Note: the PDK is modified. The flow below ran on ASAP7 with modified .lib files, in which the cells' delays, pin capacitances and power were randomly rescaled. The results are therefore not those of the original ASAP7. The other PDK files (.lef, .gds, wire RC) are unchanged.

### config.mk
export PLATFORM = asap7
export DESIGN_NAME = scs8hd_o41ai_bist
export DESIGN_NICKNAME = d
export VERILOG_FILES = /design/src/rtl/scs8hd_bist_pkg.sv /design/src/rtl/scs8hd_o41ai_model.sv /design/src/rtl/scs8hd_o41ai_bist.sv
export SDC_FILE = /design/constraint.sdc
export NUM_CORES = 1
export LEC_CHECK = 0
export BUFFER_PORTS_ARGS = -buffer_cell BUFx2_ASAP7_75t_R
export CORE_ASPECT_RATIO = 0.7
export CORE_UTILIZATION = 29
export CORNER = WC
export DETAILED_ROUTE_END_ITERATION = 12
export HOLD_SLACK_MARGIN = 12.0
export PLACE_DENSITY = 0.51
export SKIP_LAST_GASP = 1
export SLEW_MARGIN = 15
export SYNTH_ARGS = -nofsm -noshare
export SYNTH_HDL_FRONTEND = slang
export SYNTH_SLANG_ARGS = --single-unit
export WC_NLDM_LIB_FILES = /design/modified/asap7sc7p5t_AO_RVT_SS_nldm_211120.lib /design/modified/asap7sc7p5t_INVBUF_RVT_SS_nldm_220122.lib /design/modified/asap7sc7p5t_OA_RVT_SS_nldm_211120.lib /design/modified/asap7sc7p5t_SIMPLE_RVT_SS_nldm_211120.lib /design/modified/asap7sc7p5t_SEQ_RVT_SS_nldm_220123.lib
### constraint.sdc
# times in ps, capacitances in fF
create_clock -name CLK -period 510 [get_ports CLK]
set_clock_uncertainty 15 [all_clocks]
set_input_delay 102 -clock CLK [delete_from_list [all_inputs] [get_ports CLK]]
set_output_delay 102 -clock CLK [all_outputs]
set_load 2 [all_outputs]
### src/rtl/scs8hd_bist_pkg.sv
// Shared types and sizing for the o41ai built-in self-test controller.
package scs8hd_bist_pkg;

  localparam int unsigned NUM_VEC = 32;
  localparam int unsigned VEC_W   = 5;
  localparam int unsigned ERR_W   = 6;
  localparam int unsigned CNT_W   = 4;
  localparam int unsigned ERR_MAX = 32;

  typedef enum logic [2:0] {
    IDLE,
    DRIVE,
    SETTLE,
    SAMPLE,
    FIN
  } bist_state_e;

  // Stimulus word; the packed order matches the vector index bits.
  typedef struct packed {
    logic b1;
    logic a4;
    logic a3;
    logic a2;
    logic a1;
  } o41ai_vec_t;

endpackage

### src/rtl/scs8hd_o41ai_model.sv
// Golden o41ai function: Y = !(B1 & (A1 | A2 | A3 | A4)).
module scs8hd_o41ai_model (
  input  logic A1,
  input  logic A2,
  input  logic A3,
  input  logic A4,
  input  logic B1,
  output logic Y_EXP
);

  assign Y_EXP = ~(B1 & (A1 | A2 | A3 | A4));

endmodule

### src/rtl/scs8hd_o41ai_bist.sv
// Exhaustive 32-vector self-test of an o41ai cell: drive, settle, sample, count mismatches.
module scs8hd_o41ai_bist
  import scs8hd_bist_pkg::*;
#(
  parameter int unsigned SETTLE_CYCLES = 2
) (
  input  logic             CLK,
  input  logic             RESETB,
  input  logic             START,
  input  logic             Y_DUT,
  output logic             A1,
  output logic             A2,
  output logic             A3,
  output logic             A4,
  output logic             B1,
  output logic             BUSY,
  output logic             DONE,
  output logic             PASS,
  output logic [ERR_W-1:0] ERR_CNT,
  output logic [VEC_W-1:0] FAIL_VEC
);

  localparam logic [CNT_W-1:0] SETTLE_LD = CNT_W'(SETTLE_CYCLES);

  bist_state_e      state_q,  state_d;
  logic [VEC_W-1:0] idx_q,    idx_d;
  logic [CNT_W-1:0] settle_q, settle_d;
  o41ai_vec_t       stim_q,   stim_d;
  logic             busy_q,   busy_d;
  logic             done_q,   done_d;
  logic             pass_q,   pass_d;
  logic [ERR_W-1:0] err_q,    err_d;
  logic [VEC_W-1:0] fail_q,   fail_d;
  logic             y_exp;

  scs8hd_o41ai_model u_model (
    .A1    (stim_q.a1),
    .A2    (stim_q.a2),
    .A3    (stim_q.a3),
    .A4    (stim_q.a4),
    .B1    (stim_q.b1),
    .Y_EXP (y_exp)
  );

  always_ff @(posedge CLK or negedge RESETB) begin
    if (!RESETB) begin
      state_q  <= IDLE;
      idx_q    <= '0;
      settle_q <= '0;
      stim_q   <= '0;
      busy_q   <= 1'b0;
      done_q   <= 1'b0;
      pass_q   <= 1'b0;
      err_q    <= '0;
      fail_q   <= '0;
    end else begin
      state_q  <= state_d;
      idx_q    <= idx_d;
      settle_q <= settle_d;
      stim_q   <= stim_d;
      busy_q   <= busy_d;
      done_q   <= done_d;
      pass_q   <= pass_d;
      err_q    <= err_d;
      fail_q   <= fail_d;
    end
  end

  always_comb begin
    state_d  = state_q;
    idx_d    = idx_q;
    settle_d = settle_q;
    stim_d   = stim_q;
    busy_d   = busy_q;
    done_d   = 1'b0;
    pass_d   = pass_q;
    err_d    = err_q;
    fail_d   = fail_q;

    unique case (state_q)
      IDLE: begin
        if (START) begin
          state_d = DRIVE;
          idx_d   = '0;
          err_d   = '0;
          fail_d  = '0;
          pass_d  = 1'b0;
          busy_d  = 1'b1;
        end
      end
      DRIVE: begin
        stim_d = o41ai_vec_t'(idx_q);
        if (SETTLE_CYCLES == 0) begin
          state_d = SAMPLE;
        end else begin
          state_d  = SETTLE;
          settle_d = SETTLE_LD;
        end
      end
      SETTLE: begin
        if (settle_q <= CNT_W'(1)) begin
          settle_d = '0;
          state_d  = SAMPLE;
        end else begin
          settle_d = settle_q - CNT_W'(1);
        end
      end
      SAMPLE: begin
        // First mismatch of the run is the one seen while the count is still zero.
        if (Y_DUT != y_exp) begin
          if (err_q != ERR_W'(ERR_MAX)) err_d = err_q + ERR_W'(1);
          if (err_q == '0) fail_d = idx_q;
        end
        if (idx_q == VEC_W'(NUM_VEC - 1)) begin
          state_d = FIN;
        end else begin
          idx_d   = idx_q + VEC_W'(1);
          state_d = DRIVE;
        end
      end
      FIN: begin
        done_d  = 1'b1;
        busy_d  = 1'b0;
        pass_d  = (err_q == '0);
        state_d = IDLE;
      end
      default: state_d = IDLE;
    endcase
  end

  assign {B1, A4, A3, A2, A1} = stim_q;
  assign BUSY     = busy_q;
  assign DONE     = done_q;
  assign PASS     = pass_q;
  assign ERR_CNT  = err_q;
  assign FAIL_VEC = fail_q;

endmodule

### asap7_excerpts/config.mk
# Some lines of asap7/config.mk
# A value set with ?= is a default, which the design's own settings replace.
export DONT_USE_CELLS          = *x1p*_ASAP7* *xp*_ASAP7*
export DONT_USE_CELLS          += SDF* ICG*
export PLACE_DENSITY ?= 0.60
export MIN_ROUTING_LAYER       ?= M2
export MIN_CLK_ROUTING_LAYER   ?= M4
export MAX_ROUTING_LAYER       ?= M7
### asap7_excerpts/tech.lef
# Some lines of asap7/lef/asap7_tech_1x_201209.lef
LAYER M2
  TYPE ROUTING ;
  DIRECTION HORIZONTAL ;
  WIDTH 0.018 ;
  PITCH 0.045 0.036 ;
END M2
LAYER M3
  TYPE ROUTING ;
  DIRECTION VERTICAL ;
  PITCH 0.036 ;
  WIDTH 0.018 ;
END M3
LAYER M4
  TYPE ROUTING ;
  DIRECTION HORIZONTAL ;
  PITCH 0.048 ;
  WIDTH 0.024 ;
END M4
LAYER M5
  TYPE ROUTING ;
  DIRECTION VERTICAL ;
  PITCH 0.048 ;
  WIDTH 0.024 ;
END M5
LAYER M6
  TYPE ROUTING ;
  DIRECTION HORIZONTAL ;
  PITCH 0.064 ;
  WIDTH 0.032 ;
END M6
LAYER M7
  TYPE ROUTING ;
  DIRECTION VERTICAL ;
  PITCH 0.064 ;
  WIDTH 0.032 ;
  TYPE ROUTING ;
  DIRECTION VERTICAL ;
END M7
# Some lines of asap7/lef/asap7sc7p5t_28_R_1x_220121a.lef
SITE asap7sc7p5t
  CLASS CORE ;
  SIZE 0.054 BY 0.270 ;
END asap7sc7p5t
### asap7_excerpts/setRC.tcl
# Some lines of asap7/setRC.tcl
# kohm/um and fF/um, for estimates until the routed wires are extracted.
set_layer_rc -layer M2 -resistance 4.62311E-02 -capacitance 1.84542E-01
set_layer_rc -layer M3 -resistance 3.63251E-02 -capacitance 1.53955E-01
set_layer_rc -layer M4 -resistance 2.03083E-02 -capacitance 1.89434E-01
set_layer_rc -layer M5 -resistance 1.93005E-02 -capacitance 1.71593E-01
set_layer_rc -layer M6 -resistance 1.18619E-02 -capacitance 1.76146E-01
set_layer_rc -layer M7 -resistance 1.25311E-02 -capacitance 1.47030E-01
set_wire_rc -signal -resistance 3.23151E-02 -capacitance 1.73323E-01
set_wire_rc -clock -resistance 5.13971E-02 -capacitance 1.44549E-01
### asap7_excerpts/modified/cells.lib
/* Modified .lib (not the original ASAP7 values) */
/* An excerpt, not the whole library; the values are the modified ones that the flow read. Cells:
   for some kinds of gate, the type with the most instances after synthesis (run 1). Some cells of
   the worst setup path after layout (run 1) are included. Some of that path's arcs have their delay
   table, with only the index points near the path's slews and loads. Of an arc's conditions, only
   those that set its delay on the path are kept. Further tables are examples, with their first few
   index points only. Units and nominal conditions, the same in each file, are given once. Other
   cells, attributes and tables are omitted. */
/* /design/modified/asap7sc7p5t_AO_RVT_SS_nldm_211120.lib (modified) */
library (asap7sc7p5t_AO_RVT_SS_nldm_211120) {
  delay_model : table_lookup;
  capacitive_load_unit (1,ff);
  leakage_power_unit : "1pW";
  time_unit : "1ps";
  voltage_unit : "1V";
  nom_voltage : 0.63;
  lu_table_template (delay_template_7x7_x1) {
    variable_1 : input_net_transition;
    variable_2 : total_output_net_capacitance;
  }
  cell (AO21x2_ASAP7_75t_R) {
    area : 0.10206;
    leakage_power () {
      value : 1858.71;
    }
    pin (Y) {
      direction : output;
      function : "(A1 * A2) + (B)";
      max_capacitance : 92.16;
      timing () {
        related_pin : "B";
        timing_sense : positive_unate;
        timing_type : combinational;
        when : "(!A1 * A2)";
        cell_rise (delay_template_7x7_x1) {
          index_1 ("20, 40");
          index_2 ("1.44, 2.88");
          values ( \
            "33.212, 39.4108", \
            "41.1822, 47.4046" \
          );
        }
      }
    }
    pin (A1) {
      direction : input;
      capacitance : 0.43771;
    }
    pin (A2) {
      direction : input;
      capacitance : 0.450233;
    }
    pin (B) {
      direction : input;
      capacitance : 0.450745;
    }
  }
}
/* /design/modified/asap7sc7p5t_INVBUF_RVT_SS_nldm_220122.lib (modified) */
library (asap7sc7p5t_INVBUF_RVT_SS_nldm_211120) {
  lu_table_template (delay_template_7x7_x1) {
    variable_1 : input_net_transition;
    variable_2 : total_output_net_capacitance;
  }
  power_lut_template (power_template_7x7_x1) {
    variable_1 : input_transition_time;
    variable_2 : total_output_net_capacitance;
  }
  cell (BUFx2_ASAP7_75t_R) {
    area : 0.0729;
    leakage_power () {
      value : 1206.98;
    }
    pin (Y) {
      direction : output;
      function : "A";
      max_capacitance : 92.16;
      timing () {
        related_pin : "A";
        timing_sense : positive_unate;
        timing_type : combinational;
        cell_rise (delay_template_7x7_x1) {
          index_1 ("5, 10, 20");
          index_2 ("1.44, 2.88");
          values ( \
            "19.7698, 24.0609", \
            "21.3064, 25.6167", \
            "24.2166, 28.488" \
          );
        }
      }
    }
    pin (A) {
      direction : input;
      capacitance : 0.63819;
    }
  }
  cell (INVx1_ASAP7_75t_R) {
    area : 0.04374;
    leakage_power () {
      value : 784.945;
    }
    pin (Y) {
      direction : output;
      function : "!A";
      max_capacitance : 46.08;
      internal_power () {
        related_pin : "A";
        rise_power (power_template_7x7_x1) {
          index_1 ("5, 10");
          index_2 ("0.72, 1.44");
          values ( \
            "0.0824554, 0.0837283", \
            "0.0800983, 0.0819127" \
          );
        }
      }
    }
    pin (A) {
      direction : input;
      capacitance : 0.538252;
    }
  }
  cell (INVx2_ASAP7_75t_R) {
    area : 0.05832;
    pin (Y) {
      direction : output;
      function : "!A";
      max_capacitance : 92.16;
      timing () {
        related_pin : "A";
        timing_sense : negative_unate;
        timing_type : combinational;
        cell_rise (delay_template_7x7_x1) {
          index_1 ("40, 80");
          index_2 ("1.44, 2.88");
          values ( \
            "15.092, 20.5739", \
            "19.9375, 27.5321" \
          );
        }
      }
    }
    pin (A) {
      direction : input;
      capacitance : 1.0317;
    }
  }
}
/* /design/modified/asap7sc7p5t_OA_RVT_SS_nldm_211120.lib (modified) */
library (asap7sc7p5t_OA_RVT_SS_nldm_211120) {
  lu_table_template (delay_template_7x7_x1) {
    variable_1 : input_net_transition;
    variable_2 : total_output_net_capacitance;
  }
  cell (OA21x2_ASAP7_75t_R) {
    area : 0.10206;
    leakage_power () {
      value : 1971.59;
    }
    pin (Y) {
      direction : output;
      function : "(A1 * B) + (A2 * B)";
      max_capacitance : 92.16;
      timing () {
        related_pin : "A1";
        timing_sense : positive_unate;
        timing_type : combinational;
        cell_rise (delay_template_7x7_x1) {
          index_1 ("5, 10, 20");
          index_2 ("1.44, 2.88, 5.76");
          values ( \
            "20.8361, 24.8397, 31.8274", \
            "21.8926, 25.9016, 32.8916", \
            "24.2747, 28.2646, 35.2599" \
          );
        }
      }
    }
    pin (A1) {
      direction : input;
      capacitance : 0.492485;
    }
    pin (A2) {
      direction : input;
      capacitance : 0.521207;
    }
    pin (B) {
      direction : input;
      capacitance : 0.510344;
    }
  }
}
/* /design/modified/asap7sc7p5t_SIMPLE_RVT_SS_nldm_211120.lib (modified) */
library (asap7sc7p5t_SIMPLE_RVT_SS_nldm_211120) {
  lu_table_template (delay_template_7x7_x1) {
    variable_1 : input_net_transition;
    variable_2 : total_output_net_capacitance;
  }
  power_lut_template (power_template_7x7_x1) {
    variable_1 : input_transition_time;
    variable_2 : total_output_net_capacitance;
  }
  cell (AND3x1_ASAP7_75t_R) {
    area : 0.08748;
    leakage_power () {
      value : 1251.47;
    }
    pin (Y) {
      direction : output;
      function : "(A * B * C)";
      max_capacitance : 46.08;
    }
    pin (A) {
      direction : input;
      capacitance : 0.570615;
    }
    pin (B) {
      direction : input;
      capacitance : 0.531578;
    }
    pin (C) {
      direction : input;
      capacitance : 0.530757;
    }
  }
  cell (AND5x1_ASAP7_75t_R) {
    area : 0.11664;
    pin (Y) {
      direction : output;
      function : "(A * B * C * D * E)";
      max_capacitance : 368.64;
      timing () {
        related_pin : "E";
        timing_sense : positive_unate;
        timing_type : combinational;
        cell_rise (delay_template_7x7_x1) {
          index_1 ("40, 80, 160");
          index_2 ("5.76, 11.52, 23.04");
          values ( \
            "107.925, 149.499, 230.801", \
            "113.933, 155.519, 236.838", \
            "122.995, 165.006, 246.409" \
          );
        }
      }
    }
    pin (A) {
      direction : input;
      capacitance : 0.500265;
    }
    pin (B) {
      direction : input;
      capacitance : 0.450409;
    }
    pin (C) {
      direction : input;
      capacitance : 0.449032;
    }
    pin (D) {
      direction : input;
      capacitance : 0.448733;
    }
    pin (E) {
      direction : input;
      capacitance : 0.488274;
    }
  }
  cell (NAND2x1_ASAP7_75t_R) {
    area : 0.08748;
    leakage_power () {
      value : 734.328;
    }
    pin (Y) {
      direction : output;
      function : "(!A) + (!B)";
      max_capacitance : 46.08;
      timing () {
        related_pin : "A";
        timing_sense : negative_unate;
        timing_type : combinational;
        cell_rise (delay_template_7x7_x1) {
          index_1 ("5, 10");
          index_2 ("0.72, 1.44");
          values ( \
            "17.6626, 23.2631", \
            "19.6026, 25.2513" \
          );
        }
      }
      internal_power () {
        related_pin : "B";
        rise_power (power_template_7x7_x1) {
          index_1 ("5, 10, 20");
          index_2 ("0.72, 1.44, 2.88");
          values ( \
            "0.125416, 0.129338, 0.132192", \
            "0.120265, 0.125177, 0.128579", \
            "0.116265, 0.118914, 0.123874" \
          );
        }
      }
    }
    pin (A) {
      direction : input;
      capacitance : 1.10988;
    }
    pin (B) {
      direction : input;
      capacitance : 1.10933;
    }
  }
  cell (NOR2x1_ASAP7_75t_R) {
    area : 0.08748;
    leakage_power () {
      value : 1054.97;
    }
    pin (Y) {
      direction : output;
      function : "(!A * !B)";
      max_capacitance : 46.08;
      timing () {
        related_pin : "A";
        timing_sense : negative_unate;
        timing_type : combinational;
        cell_rise (delay_template_7x7_x1) {
          index_1 ("5, 10, 20");
          index_2 ("0.72, 1.44");
          values ( \
            "14.2236, 18.9667", \
            "15.8883, 20.6666", \
            "18.7702, 23.5842" \
          );
        }
      }
    }
    pin (A) {
      direction : input;
      capacitance : 0.949607;
    }
    pin (B) {
      direction : input;
      capacitance : 0.965211;
    }
  }
  cell (OR3x1_ASAP7_75t_R) {
    area : 0.08748;
    leakage_power () {
      value : 1369.98;
    }
    pin (Y) {
      direction : output;
      function : "(A) + (B) + (C)";
      max_capacitance : 46.08;
      timing () {
        related_pin : "A";
        timing_sense : positive_unate;
        timing_type : combinational;
        cell_rise (delay_template_7x7_x1) {
          index_1 ("5, 10, 20");
          index_2 ("0.72, 1.44");
          values ( \
            "17.3257, 21.7149", \
            "18.8964, 23.3072", \
            "22.0288, 26.4162" \
          );
        }
      }
    }
    pin (A) {
      direction : input;
      capacitance : 0.499753;
    }
    pin (B) {
      direction : input;
      capacitance : 0.464922;
    }
    pin (C) {
      direction : input;
      capacitance : 0.465396;
    }
  }
  cell (TIEHIx1_ASAP7_75t_R) {
    area : 0.04374;
    leakage_power () {
      value : 1.24137;
    }
    pin (H) {
      direction : output;
      function : "1";
    }
  }
  cell (XOR2x2_ASAP7_75t_R) {
    area : 0.16038;
    leakage_power () {
      value : 3028.21;
    }
    pin (Y) {
      direction : output;
      function : "(A * !B) + (!A * B)";
      max_capacitance : 92.16;
      timing () {
        related_pin : "A";
        timing_sense : positive_unate;
        timing_type : combinational;
        when : "!B";
        cell_rise (delay_template_7x7_x1) {
          index_1 ("5, 10");
          index_2 ("1.44, 2.88, 5.76");
          values ( \
            "34.9883, 41.4554, 52.5981", \
            "36.5311, 42.9843, 54.1191" \
          );
        }
      }
    }
    pin (A) {
      direction : input;
      capacitance : 0.720167;
    }
    pin (B) {
      direction : input;
      capacitance : 0.765983;
    }
  }
}
/* /design/modified/asap7sc7p5t_SEQ_RVT_SS_nldm_220123.lib (modified) */
library (asap7sc7p5t_SEQ_RVT_SS_nldm_220123) {
  lu_table_template (delay_template_7x7) {
    variable_1 : input_net_transition;
    variable_2 : total_output_net_capacitance;
  }
  power_lut_template (passive_power_template_7x1) {
    variable_1 : input_transition_time;
  }
  cell (DFFASRHQNx1_ASAP7_75t_R) {
    area : 0.37908;
    leakage_power () {
      value : 3043.34;
    }
    pin (QN) {
      direction : output;
      function : "IQN";
      max_capacitance : 46.08;
      timing () {
        related_pin : "CLK";
        timing_sense : non_unate;
        timing_type : rising_edge;
        cell_fall (delay_template_7x7) {
          index_1 ("10, 20");
          index_2 ("1.44, 2.88, 5.76");
          values ( \
            "90.6361, 104.692, 125.023", \
            "94.2774, 108.339, 128.678" \
          );
        }
      }
    }
    pin (CLK) {
      direction : input;
      capacitance : 0.373225;
      internal_power () {
        when : "(!D * !RESETN * !SETN * !QN)";
        rise_power (passive_power_template_7x1) {
          index_1 ("5, 10");
          values ( \
            "0.171937, 0.170664" \
          );
        }
      }
    }
    pin (D) {
      direction : input;
      capacitance : 0.453917;
    }
    pin (RESETN) {
      direction : input;
      capacitance : 0.605461;
    }
    pin (SETN) {
      direction : input;
      capacitance : 0.882713;
    }
    ff (IQN,IQNN) {
      clear : "!SETN";
      clocked_on : "CLK";
      next_state : "!D";
      preset : "!RESETN";
    }
  }
}
# results with the modified .lib
# Yosys cells after proc, flatten, opt, wreduce, memory -nomap -nowiden

Index checks and enable logic that the tools add are counted.
W data, S select, Z words.

Flip-flop bits (word level): 31
Input port bits: 4
Output and inout bits: 19
Logic and storage cells: 66

$add $sub $neg: 3
Magnitude comparators: 1
Equal/unequal tests: 13
Mux-type cells: 21
Bitwise logic cells: 5
Reduce and logical (&&, ||, !) cells: 10

Operators by type and width:

| kind                  | count |
|---|---|
| $mux W5               | 4 |
| $pmux W5 S2           | 2 |
| $mux W6               | 3 |
| $ne A2 B2 Y1 const B  | 6 |
| $pmux W3 S4           | 1 |
| $pmux W6 S2           | 1 |
| $mux W3               | 3 |
| $pmux W4 S2           | 1 |
| $reduce_and A4 Y1     | 2 |
| $add A6 B1 Y6 const B | 1 |
| $eq A3 B2 Y1 const B  | 2 |
| $logic_not A6 Y1      | 1 |
| $ne A6 B6 Y1 const B  | 1 |
| $reduce_bool A2 Y1    | 3 |
| $add A5 B1 Y5 const B | 1 |
| $eq A5 B5 Y1 const B  | 1 |
| $le A4 B1 Y1 const B  | 1 |
| $mux W4               | 1 |
| $pmux W1 S2           | 2 |
| $reduce_and A2 Y1     | 2 |
| $sub A4 B1 Y4 const B | 1 |
| $eq A3 B1 Y1 const B  | 1 |
| $eq A3 B3 Y1 const B  | 1 |
| $logic_not A3 Y1      | 1 |
| 6 further kinds       | 10 |

# Longest topological paths before layout

Gate-level depths: netlist (run 1).

Depth in word-level cells: 8
Mapped depth: 6

# Cells and area by module

Synthesis (run 1) repeated with hierarchy kept, for this count alone.

Cell total of the unflattened synthesis: 168
Area total of the unflattened synthesis: 23.970 µm²

By module, submodules not included:

| module             | times used | cells each | area each (µm²) | sequential area each (µm²) |
|---|---|---|---|---|
| scs8hd_o41ai_bist  | 1          | 166        | 23.722          | 11.751 |
| scs8hd_o41ai_model | 1          | 2          | 0.248           | 0.000 |

# Worst setup path after synthesis (run 1)

Ideal clock, no wire load.

Kind: reg2reg
Start point: register state_q[0]
End point: register err_q[5], in the netlist ERR_CNT[5]
Setup time: 34.2 ps
Arrival: 347.7 ps
Required time: 460.8 ps
Setup slack: 113.1 ps
Stages on the path, launching flop included: 7
Path buffers: 1
Period minus slack after synthesis: 396.9 ps
Path through: DFFASRHQNx1 -> INVx1 -> AND3x2 -> AND3x2 -> BUFx6f -> AND3x1 -> AO21x2

Cells in the longest elaborated chain, start to end: 3

Ends and longest elaborated chain:

| item                                                                       | line                    | text |
|---|---|---|
| start: declaration                                                         | scs8hd_o41ai_bist.sv:25 | `bist_state_e state_q, state_d;` |
| start signal: assignment                                                   | scs8hd_o41ai_bist.sv:57 | `state_q <= state_d;` |
| $eq A3 B2 Y1 / $logic_not A3 Y1 (equally long branches)                    | scs8hd_o41ai_bist.sv:80 | `unique case (state_q)` |
| $ne A2 B2 Y1 (no source line) / $reduce_bool A2 Y1 (equally long branches) | -                       |  |
| $reduce_and A4 Y1 (no source line)                                         | -                       |  |
| end signal: assignment                                                     | scs8hd_o41ai_bist.sv:64 | `err_q <= err_d;` |
| end: declaration                                                           | scs8hd_o41ai_bist.sv:32 | `logic [ERR_W-1:0] err_q, err_d;` |

Parallel ways exist; a longest one is shown, timed or not.
A chain may end at the register's enable or synchronous reset.

# Worst setup path after layout (run 1)

Start point: register state_q[1]
End point: register err_q[4], in the netlist ERR_CNT[4]

The elaborated chain is that of the path after synthesis.

# Cells and area after synthesis (run 1), for the excerpt's cell types

Cells by type:

| cell                          | count | area of all instances (µm²) |
|---|---|---|
| DFFASRHQNx1                   | 31    | 11.751 |
| INVx1                         | 27    | 1.181 |
| NAND2x1                       | 14    | 1.225 |
| OA21x2                        | 10    | 1.021 |
| AND3x1                        | 9     | 0.787 |
| BUFx2                         | 7     | 0.510 |
| NOR2x1                        | 6     | 0.525 |
| OR3x1                         | 6     | 0.525 |
| AO21x2                        | 4     | 0.408 |
| INVx2                         | 4     | 0.233 |
| AND5x1                        | 2     | 0.233 |
| XOR2x2                        | 1     | 0.160 |
| TIEHIx1                       | 1     | 0.044 |
| types not in the excerpt (19) | 41    | 4.768 |
| total                         | 163   | 23.372 |

# Cell delays on the worst setup path of the routed design (run 1)

With extracted wires. A load is pins plus wire; the timer also models wire resistance, so a delay can differ from the table's value at that load.

Kind: reg2reg
Launch clock arrival: 59.5 ps

Arcs:

| cell        | pins      | transitions  | input wire delay (ps) | input slew (ps) | fanout | load (fF) | cell delay (ps) | arrival at the output (ps) |
|---|---|---|---|---|---|---|---|---|
| DFFASRHQNx1 | CLK to QN | rise to fall | 0.0                   | 19.8            | 5      | 4.04      | 116.3           | 175.8 |
| INVx2       | A to Y    | fall to rise | 0.3                   | 72.5            | 4      | 2.31      | 23.3            | 199.4 |
| AND3x2      | C to Y    | rise to rise | 0.1                   | 28.6            | 4      | 3.28      | 59.9            | 259.4 |
| AND3x2      | A to Y    | rise to rise | 0.3                   | 39.6            | 13     | 11.79     | 95.8            | 355.6 |
| AND5x1      | E to Y    | rise to rise | 1.5                   | 107.2           | 1      | 0.50      | 78.9            | 435.9 |
| AO21x2      | B to Y    | rise to rise | 0.0                   | 25.7            | 1      | 0.58      | 31.8            | 467.7 |

Arrival: 467.8 ps
Required time: 527.7 ps
Setup slack: 59.9 ps

# results with the modified .lib
==> flow_metrics.env, run 1 <==
export IMPL_grt_max_degree=32
export IMPL_sum_of_negative_setup_slack_ps=0
export IMPL_drt_first_iter_violations=25
export IMPL_nNetsFinal=220
export IMPL_post_synth_top_area_cell="DFFASRHQNx1"
export IMPL_slowest_stage="DFFASRHQNx1"
export IMPL_rsz0062_at_grt="false"
export IMPL_grt_use_total_pct=4.51
export IMPL_io_buffers=22
export IMPL_syn2layout_area_growth_pct=19.3
export IMPL_drive_above_1_share_pct=28.4
export IMPL_placement_rows=27
export IMPL_cts_max_level=2
export IMPL_globalplace_congestion=0.517
export IMPL_hpwl_um=323
export IMPL_kind_of_end_point_of_the_critical_path="register"
export IMPL_ys_seq_elements=31
export IMPL_insertedDiodeCount=0
export IMPL_power_ir_vdd_worst_mv=2.49
export IMPL_grt_pass1_vias=1460
export IMPL_worst_slew_pin_slew_ps=202
export IMPL_clock_sinks=31
export IMPL_timing_final_setup_violations=0
export IMPL_clk_insertion_delay_late_ps=61
export IMPL_totalPowerFinal_uw=211
export IMPL_clk_transition_reported_paths_ps=22
export IMPL_critPathKind="register to register"
export IMPL_route_antenna_remaining_nets=0
export IMPL_synthesis_area_um2=23.4
export IMPL_post_cts_resize_count=0
export IMPL_clockBufferDepth=2
export IMPL_drt_drc_violations_left=0
export IMPL_finish_utilization_pct=35.8
export IMPL_placeableCoreArea_um2=77.9
export IMPL_grt_pass1_wl_um=689
export IMPL_tritoncts="built"
export IMPL_tritoncts_num_buffers=5
export IMPL_slowest_cell_delay_on_critical_path_ps=116
export IMPL_synth_seq_area_share_pct=50.3
export IMPL_firstDrtPassIters=2
export IMPL_max_cap_viol_count=0
export IMPL_die_area_um2=121
export IMPL_ios=23
export IMPL_critical_path_cell_chain="INVx2 -> AND3x2 -> AND3x2 -> AND5x1 -> AO21x2"
export IMPL_cpLargestDelayFamily="simple AND/OR/NAND/NOR gates"
export IMPL_cts_setup_buffers=0
export IMPL_postRouteWirelength_um=425
export IMPL_synth_lib_cells_used_distinct=32
export IMPL_outcome="completed"
export IMPL_dp_cells=263
export IMPL_floorplan_die_width_um=12.7
export IMPL_cp_data_arrival_time_ps=468
export IMPL_crit_path_start_kind="register"
export IMPL_yosysTopAreaCellShare_pct=50.3
export IMPL_cts_hold_buffers=0
export IMPL_die_height_um=9.51
export IMPL_period_minus_slack_ps=450
export IMPL_period_utilization_post_route_pct=88.3
export IMPL_dr_total_vias=1570
export IMPL_power_static_leakage_uw=0.209
export IMPL_finalHoldViolCount=0
export IMPL_synthesis_area_per_instance_um2=0.143
export IMPL_synthesis_instances=163
export IMPL_relSlewSlack_pct=36.9
export IMPL_grt_remaining_overflow=0
export IMPL_fmaxAchievable_mhz=2220
export IMPL_initial_utilization_pct=30.0
export IMPL_yosysWarningCount=1
export IMPL_p_per_area_nw_per_um2=7580
export IMPL_detail_route_wl_per_cell_um=1.58
export IMPL_worst_endpoint_required_ps=528
export IMPL_filler_cell_count=409
export IMPL_critical_path_peak_fanout=13
export IMPL_viasPerCell=5.84
export IMPL_timing_max_transition_violations_final=0
export IMPL_cpMostUsedCell="AND3x2"
export IMPL_min_path_type="input port to async pin"
export IMPL_netlist_top_cells_area="DFFASRHQNx1, NAND2x1, INVx1, OAI22x1, OA21x2"
export IMPL_ctsRootBufferMaster="BUFx4"
export IMPL_final_instance_count_excl_fill=269
export IMPL_critical_path_n_buffers_inverters=1
==> layout make-up <==
cell class / instances / area, um2 / share of cell area [%]
Clock inverter: 1 / 0.0437 / 0.157
Sequential cell: 31 / 11.8 / 42.1
Multi-Input combinational cell: 91 / 9.42 / 33.8
Timing Repair Buffer: 25 / 1.82 / 6.53
Inverter: 31 / 1.41 / 5.07
Clock buffer: 5 / 0.510 / 1.83
Tie cell: 31 / 1.36 / 4.86
Tap cell: 54 / 1.57 / 5.65
==> cells in the mapped netlist <==
master       instances
OAI21x1              6
AO21x2               4
AND3x2               2
OR4x1                2
AO221x1              1
AND2x2               3
OA211x2              1
OR2x2                3
BUFx2                7
AND3x1               9
NOR2x1               6
OA21x2              10
AND5x1               2
NAND2x2              1
NOR3x1               1
DFFASRHQNx1         31
AO32x1               1
BUFx6f               1
OA22x2               1
INVx2                4
OR3x1                6
OAI22x1              8
XOR2x2               1
OR5x1                1
BUFx3                1
INVx1               27
NAND2x1             14
AND4x1               2
AO21x1               4
TIEHIx1              1
AOI21x1              1
AND4x2               1
==> stage by stage <==
step           setup WS, ps  hold slack (ps)  cell area [um2]
3_5_place_dp           59.8             60.4             27.3
4_1_cts                58.5             47.0             27.9
6_report               59.9             44.4             27.9
2_1_floorplan           113             57.9             24.7
3_3_place_gp           66.5             62.0             27.3
5_1_grt                45.5             50.8             27.9
==> path summary, 6_finish.rpt <==
path / startpoint / to / slack [ps] / depth (start not counted)
setup / recovery: state_q[1] / ERR_CNT[4] / 60 / 5
hold / removal: RESETB / B1 / 44 / 1
setup reg to reg: state_q[1] / ERR_CNT[4] / 60 / 5
hold reg to reg: FAIL_VEC[0] / FAIL_VEC[0] / 60 / 1
max in group asynchronous: RESETB / settle_q[0] / 398 / 1
min in group CLK: FAIL_VEC[0] / FAIL_VEC[0] / 60 / 1
==> flip-flops by register name (all words and copies together), names as in the netlist <==
register and cells:
PASS 1, settle_q 4, FAIL_VEC 5, state_q 3, A3 1, A2 1
A4 1, BUSY 1, B1 1, DONE 1, idx_q 5, A1 1
ERR_CNT 6
==> routing by layer <==
metal	vias up	wire (um)	track usage (%)
M1	608	-	-
M2	879	194	11.0
M3	65	184	7.64
M4	18	29	1.89
M5	0	16	1.73
M6	0	0	0
M7	-	0	0
==> report_power, final <==
part | internal [uW] | switching [uW] | total, uW
sequential | 58.2 | 21.8 | 80.1
clock | 8.96 | 15.9 | 24.8
combinational | 44.8 | 61.5 | 106
total | 112 | 99.3 | 211
==> cell usage in the layout (no fill, tap or decap), types with 2 or more instances in the layout <==
cell	n
AO21x1	4
OAI22x1	8
AND5x1	2
BUFx2	25
INVx2	4
OAI21x1	6
NAND2x1	14
OR3x1	6
AND3x1	9
OR4x1	2
AO21x2	4
OA21x2	10
AND2x2	3
BUFx4	5
DFFASRHQNx1	31
AND4x1	2
OR2x2	3
INVx1	28
TIEHIx1	31
AND3x2	2
NOR2x1	6
==> kinds of logic after synthesis <==
logic type,after synthesis,share of synthesized area (%)
buf+inv,40,9.23
compound gates,37,18.3
xor+xnor,1,0.686
flops,31,50.3
other cells,1,0.187
simple gates,53,21.3
Note: power is estimated with default switching activity, not from simulation.
==> run 2, diff against run 1 <==
--- a/config.mk
+++ b/config.mk
@@ -12,6 +12,7 @@
 export DETAILED_ROUTE_END_ITERATION = 12
 export HOLD_SLACK_MARGIN = 12.0
 export PLACE_DENSITY = 0.51
+export RECOVER_POWER = 100
 export SKIP_LAST_GASP = 1
 export SLEW_MARGIN = 15
 export SYNTH_ARGS = -nofsm -noshare
# results with the modified .lib
==> run 2 against run 1 <==
Compared with the run above:
- final cell count unchanged
- routed wire length unchanged
- total power decreased by 0.40%
- via count unchanged
- maximum frequency decreased by 3.8%
- sequential share of layout area increased by 0.066 points
- sequential power decreased by 0.5%
- combinational power about the same
- worst hold slack about the same
- non-clock buffer count unchanged
- first-iteration DRC count unchanged
- critical path depth unchanged
- largest cell class unchanged
- largest power group unchanged
==> flow_metrics.env, run 2 (same netlist as run 1, synthesis figures left out) <==
export IMPL_finalHoldViolCount=0
export IMPL_outcome="completed"
export IMPL_floorplan_die_width_um=12.7
export IMPL_route_layer_m2_wl_um=194
export IMPL_nNetsFinal=220
export IMPL_timing_max_transition_violations_final=0
export IMPL_grt_max_degree=32
export IMPL_ctsRootBufferMaster="BUFx4"
export IMPL_io_buffers=22
export IMPL_drt_first_iter_violations=25
export IMPL_rsz0062_at_grt="false"
export IMPL_clk_transition_reported_paths_ps=22
export IMPL_grt_use_total_pct=4.51
export IMPL_cts_max_level=2
export IMPL_finish_utilization_pct=35.7
export IMPL_syn2layout_area_growth_pct=19.2
export IMPL_hpwl_um=323
export IMPL_worst_slew_pin_slew_ps=202
export IMPL_timing_final_setup_violations=0
export IMPL_kind_of_end_point_of_the_critical_path="register"
export IMPL_dp_cells=263
export IMPL_tritoncts="built"
export IMPL_ios=23
export IMPL_relSlewSlack_pct=36.9
export IMPL_cts_setup_buffers=0
export IMPL_leading_cell_types_in_the_layout_fill_and_taps_excluded="DFFASRHQNx1, TIEHIx1, INVx1"
export IMPL_globalplace_congestion=0.517
export IMPL_timing_hold_ws_ps=44.4
export IMPL_placeableCoreArea_um2=77.9
export IMPL_critical_path_peak_fanout=13
export IMPL_p_per_area_nw_per_um2=7560
export IMPL_route_antenna_remaining_nets=0
export IMPL_post_cts_resize_count=0
export IMPL_clk_insertion_delay_late_ps=61
export IMPL_post_route_cell_area_um2=27.8
export IMPL_m3_length_um=184
export IMPL_fmaxAchievable_mhz=2140
export IMPL_max_cap_viol_count=0
export IMPL_clock_sinks=31
export IMPL_grt_remaining_overflow=0
export IMPL_cp_data_arrival_time_ps=486
export IMPL_sum_of_negative_setup_slack_ps=0
export IMPL_placement_rows=27
export IMPL_period_utilization_post_route_pct=91.7
export IMPL_initial_utilization_pct=30.0
export IMPL_min_path_type="input port to async pin"
export IMPL_tritoncts_num_buffers=5
export IMPL_drive_above_1_share_pct=27.0
export IMPL_detail_route_wl_per_cell_um=1.58
export IMPL_final_instance_count_excl_fill=269
export IMPL_firstDrtPassIters=2
export IMPL_clockBufferDepth=2
export IMPL_power_ir_vdd_worst_mv=2.36
export IMPL_largest_reg_flops=6
export IMPL_critPathKind="register to register"
export IMPL_drt_drc_violations_left=0
export IMPL_die_height_um=9.51
export IMPL_viasPerCell=5.84
export IMPL_grt_pass1_wl_um=689
export IMPL_grt_pass1_vias=1460
export IMPL_crit_path_start_kind="register"
export IMPL_m4RoutedLength_um=29
export IMPL_cts_hold_buffers=0
export IMPL_dpl_instance_area_um2=27.3
export IMPL_dr_total_vias=1570
export IMPL_die_area_um2=121
export IMPL_insertedDiodeCount=0
export IMPL_postRouteWirelength_um=425
export IMPL_power_static_leakage_uw=0.208
export IMPL_worst_endpoint_required_ps=528
export IMPL_period_minus_slack_ps=468
==> run 2: power by group <==
part           total (uW)  internal, uW  switching, uW
clock                24.8          8.96           15.9
combinational         106          44.3           61.5
sequential           79.7          58.2           21.5
==> run 2: final timing paths <==
| path | start | to | slack (ps) | cells past startpoint |
|---|---|---|---|---|
| min in group CLK | FAIL_VEC[0] | FAIL_VEC[0] | 60 | 1 |
| hold reg to reg | FAIL_VEC[0] | FAIL_VEC[0] | 60 | 1 |
| setup / recovery | state_q[1] | ERR_CNT[4] | 42 | 5 |
| hold / removal | RESETB | B1 | 44 | 1 |
| setup reg to reg | state_q[1] | ERR_CNT[4] | 42 | 5 |
| max in group asynchronous | RESETB | settle_q[0] | 398 | 1 |
==> run 2: layout make-up <==
type	count	area [um2]
tie cells	31	1.36
multi-input cells	91	9.40
clock buffers	5	0.510
well taps	54	1.57
repair buffers	25	1.82
fillers	410	50.1
flip-flops and latches	31	11.8
inverters	31	1.39
clock inverters	1	0.0437
==> run 2: critical path: stages, from the launching register on <==
cell and delay, ps:
DFFASRHQNx1 113, INVx1 32, AND3x1 66, AND3x2 103, AND5x1 79, AO21x2 32
==> run 2: through the flow <==
step | power [uW] | worst slack, ps
6_report | 211 | 42.2
5_1_grt | 222 | 24.8
4_1_cts | 214 | 58.5
3_5_place_dp | 188 | 59.8
3_3_place_gp | 187 | 66.5
2_1_floorplan | 171 | 113
==> run 2: layer usage <==
layer	track usage, %	share of wire, %	up-vias
M3	7.64	43	65
M1	-	-	608
M6	0	0	0
M7	0	0	-
M5	1.73	3.8	0
M2	11.0	46	879
M4	1.89	6.8	18
==> run 3, diff against run 2 <==
--- a/config.mk
+++ b/config.mk
@@ -7,11 +7,11 @@
 export LEC_CHECK = 0
 export BUFFER_PORTS_ARGS = -buffer_cell BUFx2_ASAP7_75t_R
 export CORE_ASPECT_RATIO = 0.7
+export CORE_MARGIN = 3
 export CORE_UTILIZATION = 29
 export CORNER = WC
 export DETAILED_ROUTE_END_ITERATION = 12
 export HOLD_SLACK_MARGIN = 12.0
-export PLACE_DENSITY = 0.51
 export RECOVER_POWER = 100
 export SKIP_LAST_GASP = 1
 export SLEW_MARGIN = 15
==> constraint.sdc (replaced) <==
# times in ps, capacitances in fF
create_clock -name CLK -period 520 [get_ports CLK]
set_clock_uncertainty 15 [all_clocks]
set_input_delay 104 -clock CLK [delete_from_list [all_inputs] [get_ports CLK]]
set_output_delay 104 -clock CLK [all_outputs]
set_load 2 [all_outputs]
# results with the modified .lib
==> run 3 against run 2 <==
Compared with the run above:
- sequential power hardly changed
- count of clock-buffer cells in the layout is 2 higher
- critical endpoint unchanged
- first-iteration DRC count is 88% higher
- non-clock buffer count is 2 lower
- combinational power is 4% lower
- critical path type unchanged
- flip-flop and latch count stayed put
- largest power group unchanged
- global-route usage is 1.9 points lower
- via count is 2.3% higher
- highest routed layer unchanged
- die area is 87% higher
- clock power is 15% higher
- worst setup slack better by 4.4 ps
- sequential share of layout area hardly changed
==> flow_metrics.env, run 3 (same netlist as run 1, synthesis figures left out) <==
export IMPL_hpwl_um=361
export IMPL_clk_insertion_delay_late_ps=62
export IMPL_cts_hold_buffers=0
export IMPL_kind_of_end_point_of_the_critical_path="register"
export IMPL_drt_drc_violations_left=0
export IMPL_power_share_switching_pct=46.8
export IMPL_timing_max_transition_violations_final=0
export IMPL_clock_sinks=31
export IMPL_power_ir_vdd_worst_mv=2.28
export IMPL_firstDrtPassIters=2
export IMPL_grt_max_degree=32
export IMPL_clk_transition_reported_paths_ps=23
export IMPL_floorplan_die_width_um=16.7
export IMPL_seq_power_share_pct=37.8
export IMPL_drt_first_iter_violations=47
export IMPL_timing_final_setup_violations=0
export IMPL_nNetsFinal=218
export IMPL_fmaxAchievable_mhz=2110
export IMPL_route_antenna_remaining_nets=0
export IMPL_grt_pass1_wl_um=750
export IMPL_sum_of_negative_setup_slack_ps=0
export IMPL_dp_cells=259
export IMPL_die_height_um=13.5
export IMPL_critPathKind="register to register"
export IMPL_finish_utilization_pct=37.1
export IMPL_relSlewSlack_pct=50.6
export IMPL_r2r_worst_path_cells=5
export IMPL_grt_pass1_vias=1439
export IMPL_totalPowerFinal_uw=210
export IMPL_detail_route_wl_per_cell_um=1.76
export IMPL_postRouteWirelength_um=469
export IMPL_worst_endpoint_required_ps=539
export IMPL_p_per_area_nw_per_um2=7550
export IMPL_period_minus_slack_ps=473
export IMPL_post_route_cell_area_um2=27.8
export IMPL_initial_utilization_pct=31.1
export IMPL_placeableCoreArea_um2=75.1
export IMPL_cts_max_level=2
export IMPL_dr_total_vias=1606
export IMPL_min_path_type="input port to async pin"
export IMPL_dpl_instance_area_um2=27.1
export IMPL_rsz0062_at_grt="false"
export IMPL_period_utilization_post_route_pct=91.0
export IMPL_finalHoldViolCount=0
export IMPL_tritoncts="built"
export IMPL_leading_cell_types_in_the_layout_fill_and_taps_excluded="DFFASRHQNx1, TIEHIx1, INVx1"
export IMPL_largest_reg_flops=6
export IMPL_final_instance_count_excl_fill=267
export IMPL_crit_path_start_kind="register"
export IMPL_share_clk_of_total_power_pct=13.5
export IMPL_comb_power_share_pct=48.7
export IMPL_internal_power_uw=111
export IMPL_clockBufferDepth=2
export IMPL_placement_rows=26
export IMPL_net_sw_power_uw=98.3
export IMPL_tritoncts_num_buffers=5
export IMPL_syn2layout_area_growth_pct=19.0
export IMPL_io_buffers=22
export IMPL_ctsRootBufferMaster="BUFx4"
export IMPL_worst_slew_pin_slew_ps=158
export IMPL_critical_path_peak_fanout=13
export IMPL_cts_setup_buffers=0
export IMPL_globalplace_congestion=0.505
export IMPL_drive_above_1_share_pct=27.0
export IMPL_cp_data_arrival_time_ps=492
export IMPL_ios=23
export IMPL_die_area_um2=226
export IMPL_grt_use_total_pct=2.62
export IMPL_power_static_leakage_uw=0.208
export IMPL_viasPerCell=6.01
export IMPL_outcome="completed"
export IMPL_grt_remaining_overflow=0
export IMPL_insertedDiodeCount=0
export IMPL_max_cap_viol_count=0
export IMPL_post_cts_resize_count=0
run 3: cell types whose count changed in the layout (fill, tap and decap cells not counted):
| cell | change |
|---|---|
| BUFx3 | +2 |
| BUFx2 | -2 |
run 3: path summary, 6_finish.rpt:
path | slack (ps) | startpoint | to
worst max-delay path | 47 | state_q[1] | ERR_CNT[4]
worst min-delay path | 45 | RESETB | A2
worst max register to register | 47 | state_q[1] | ERR_CNT[4]
worst min register to register | 62 | FAIL_VEC[1] | FAIL_VEC[1]
max in group asynchronous | 407 | RESETB | settle_q[3]
min in group CLK | 62 | FAIL_VEC[1] | FAIL_VEC[1]
run 3: power by group through the flow:
stage                     Clock (uW)  Sequential, uW  Combinational, uW
after floorplan                    0            75.0               93.1
after global placement             0            80.5                103
after detailed placement           0            80.5                104
after CTS                       29.3            79.7                104
after global routing            31.1            81.2                110
final                           28.4            79.4                102
run 3: worst max-delay path: stages, from the launching register on:
cell         delay [ps]
DFFASRHQNx1         115
INVx1                32
AND3x1               66
AND3x2              104
AND5x1               79
AO21x2               32
run 3: area by class of cell:
class | count | area [um2]
Sequential cell | 31 | 11.8
Timing Repair Buffer | 23 | 1.68
Fill cell | 388 | 47.2
Tie cell | 31 | 1.36
Clock inverter | 1 | 0.0437
Clock buffer | 7 | 0.685
Multi-Input combinational cell | 91 | 9.40
Tap cell | 52 | 1.52
Inverter | 31 | 1.39
run 3: per-layer routing:
metal	GRT usage, %	wire, um	vias to the layer above	part of all wire (%)
M7	0	0	-	0
M6	0	0	0	0
M3	4.49	205	89	44
M4	1.27	44	19	9.4
M2	6.42	206	892	44
M1	-	-	606	-
M5	0.586	12	0	2.6
run 3: through the flow:
stage               hold slack [ps]  setup WS, ps
finish                         45.4          46.6
CTS                            47.8          61.9
floorplan                      57.9           123
detailed placement             62.0          65.0
global route                   50.5          33.2
global placement               62.2          73.3
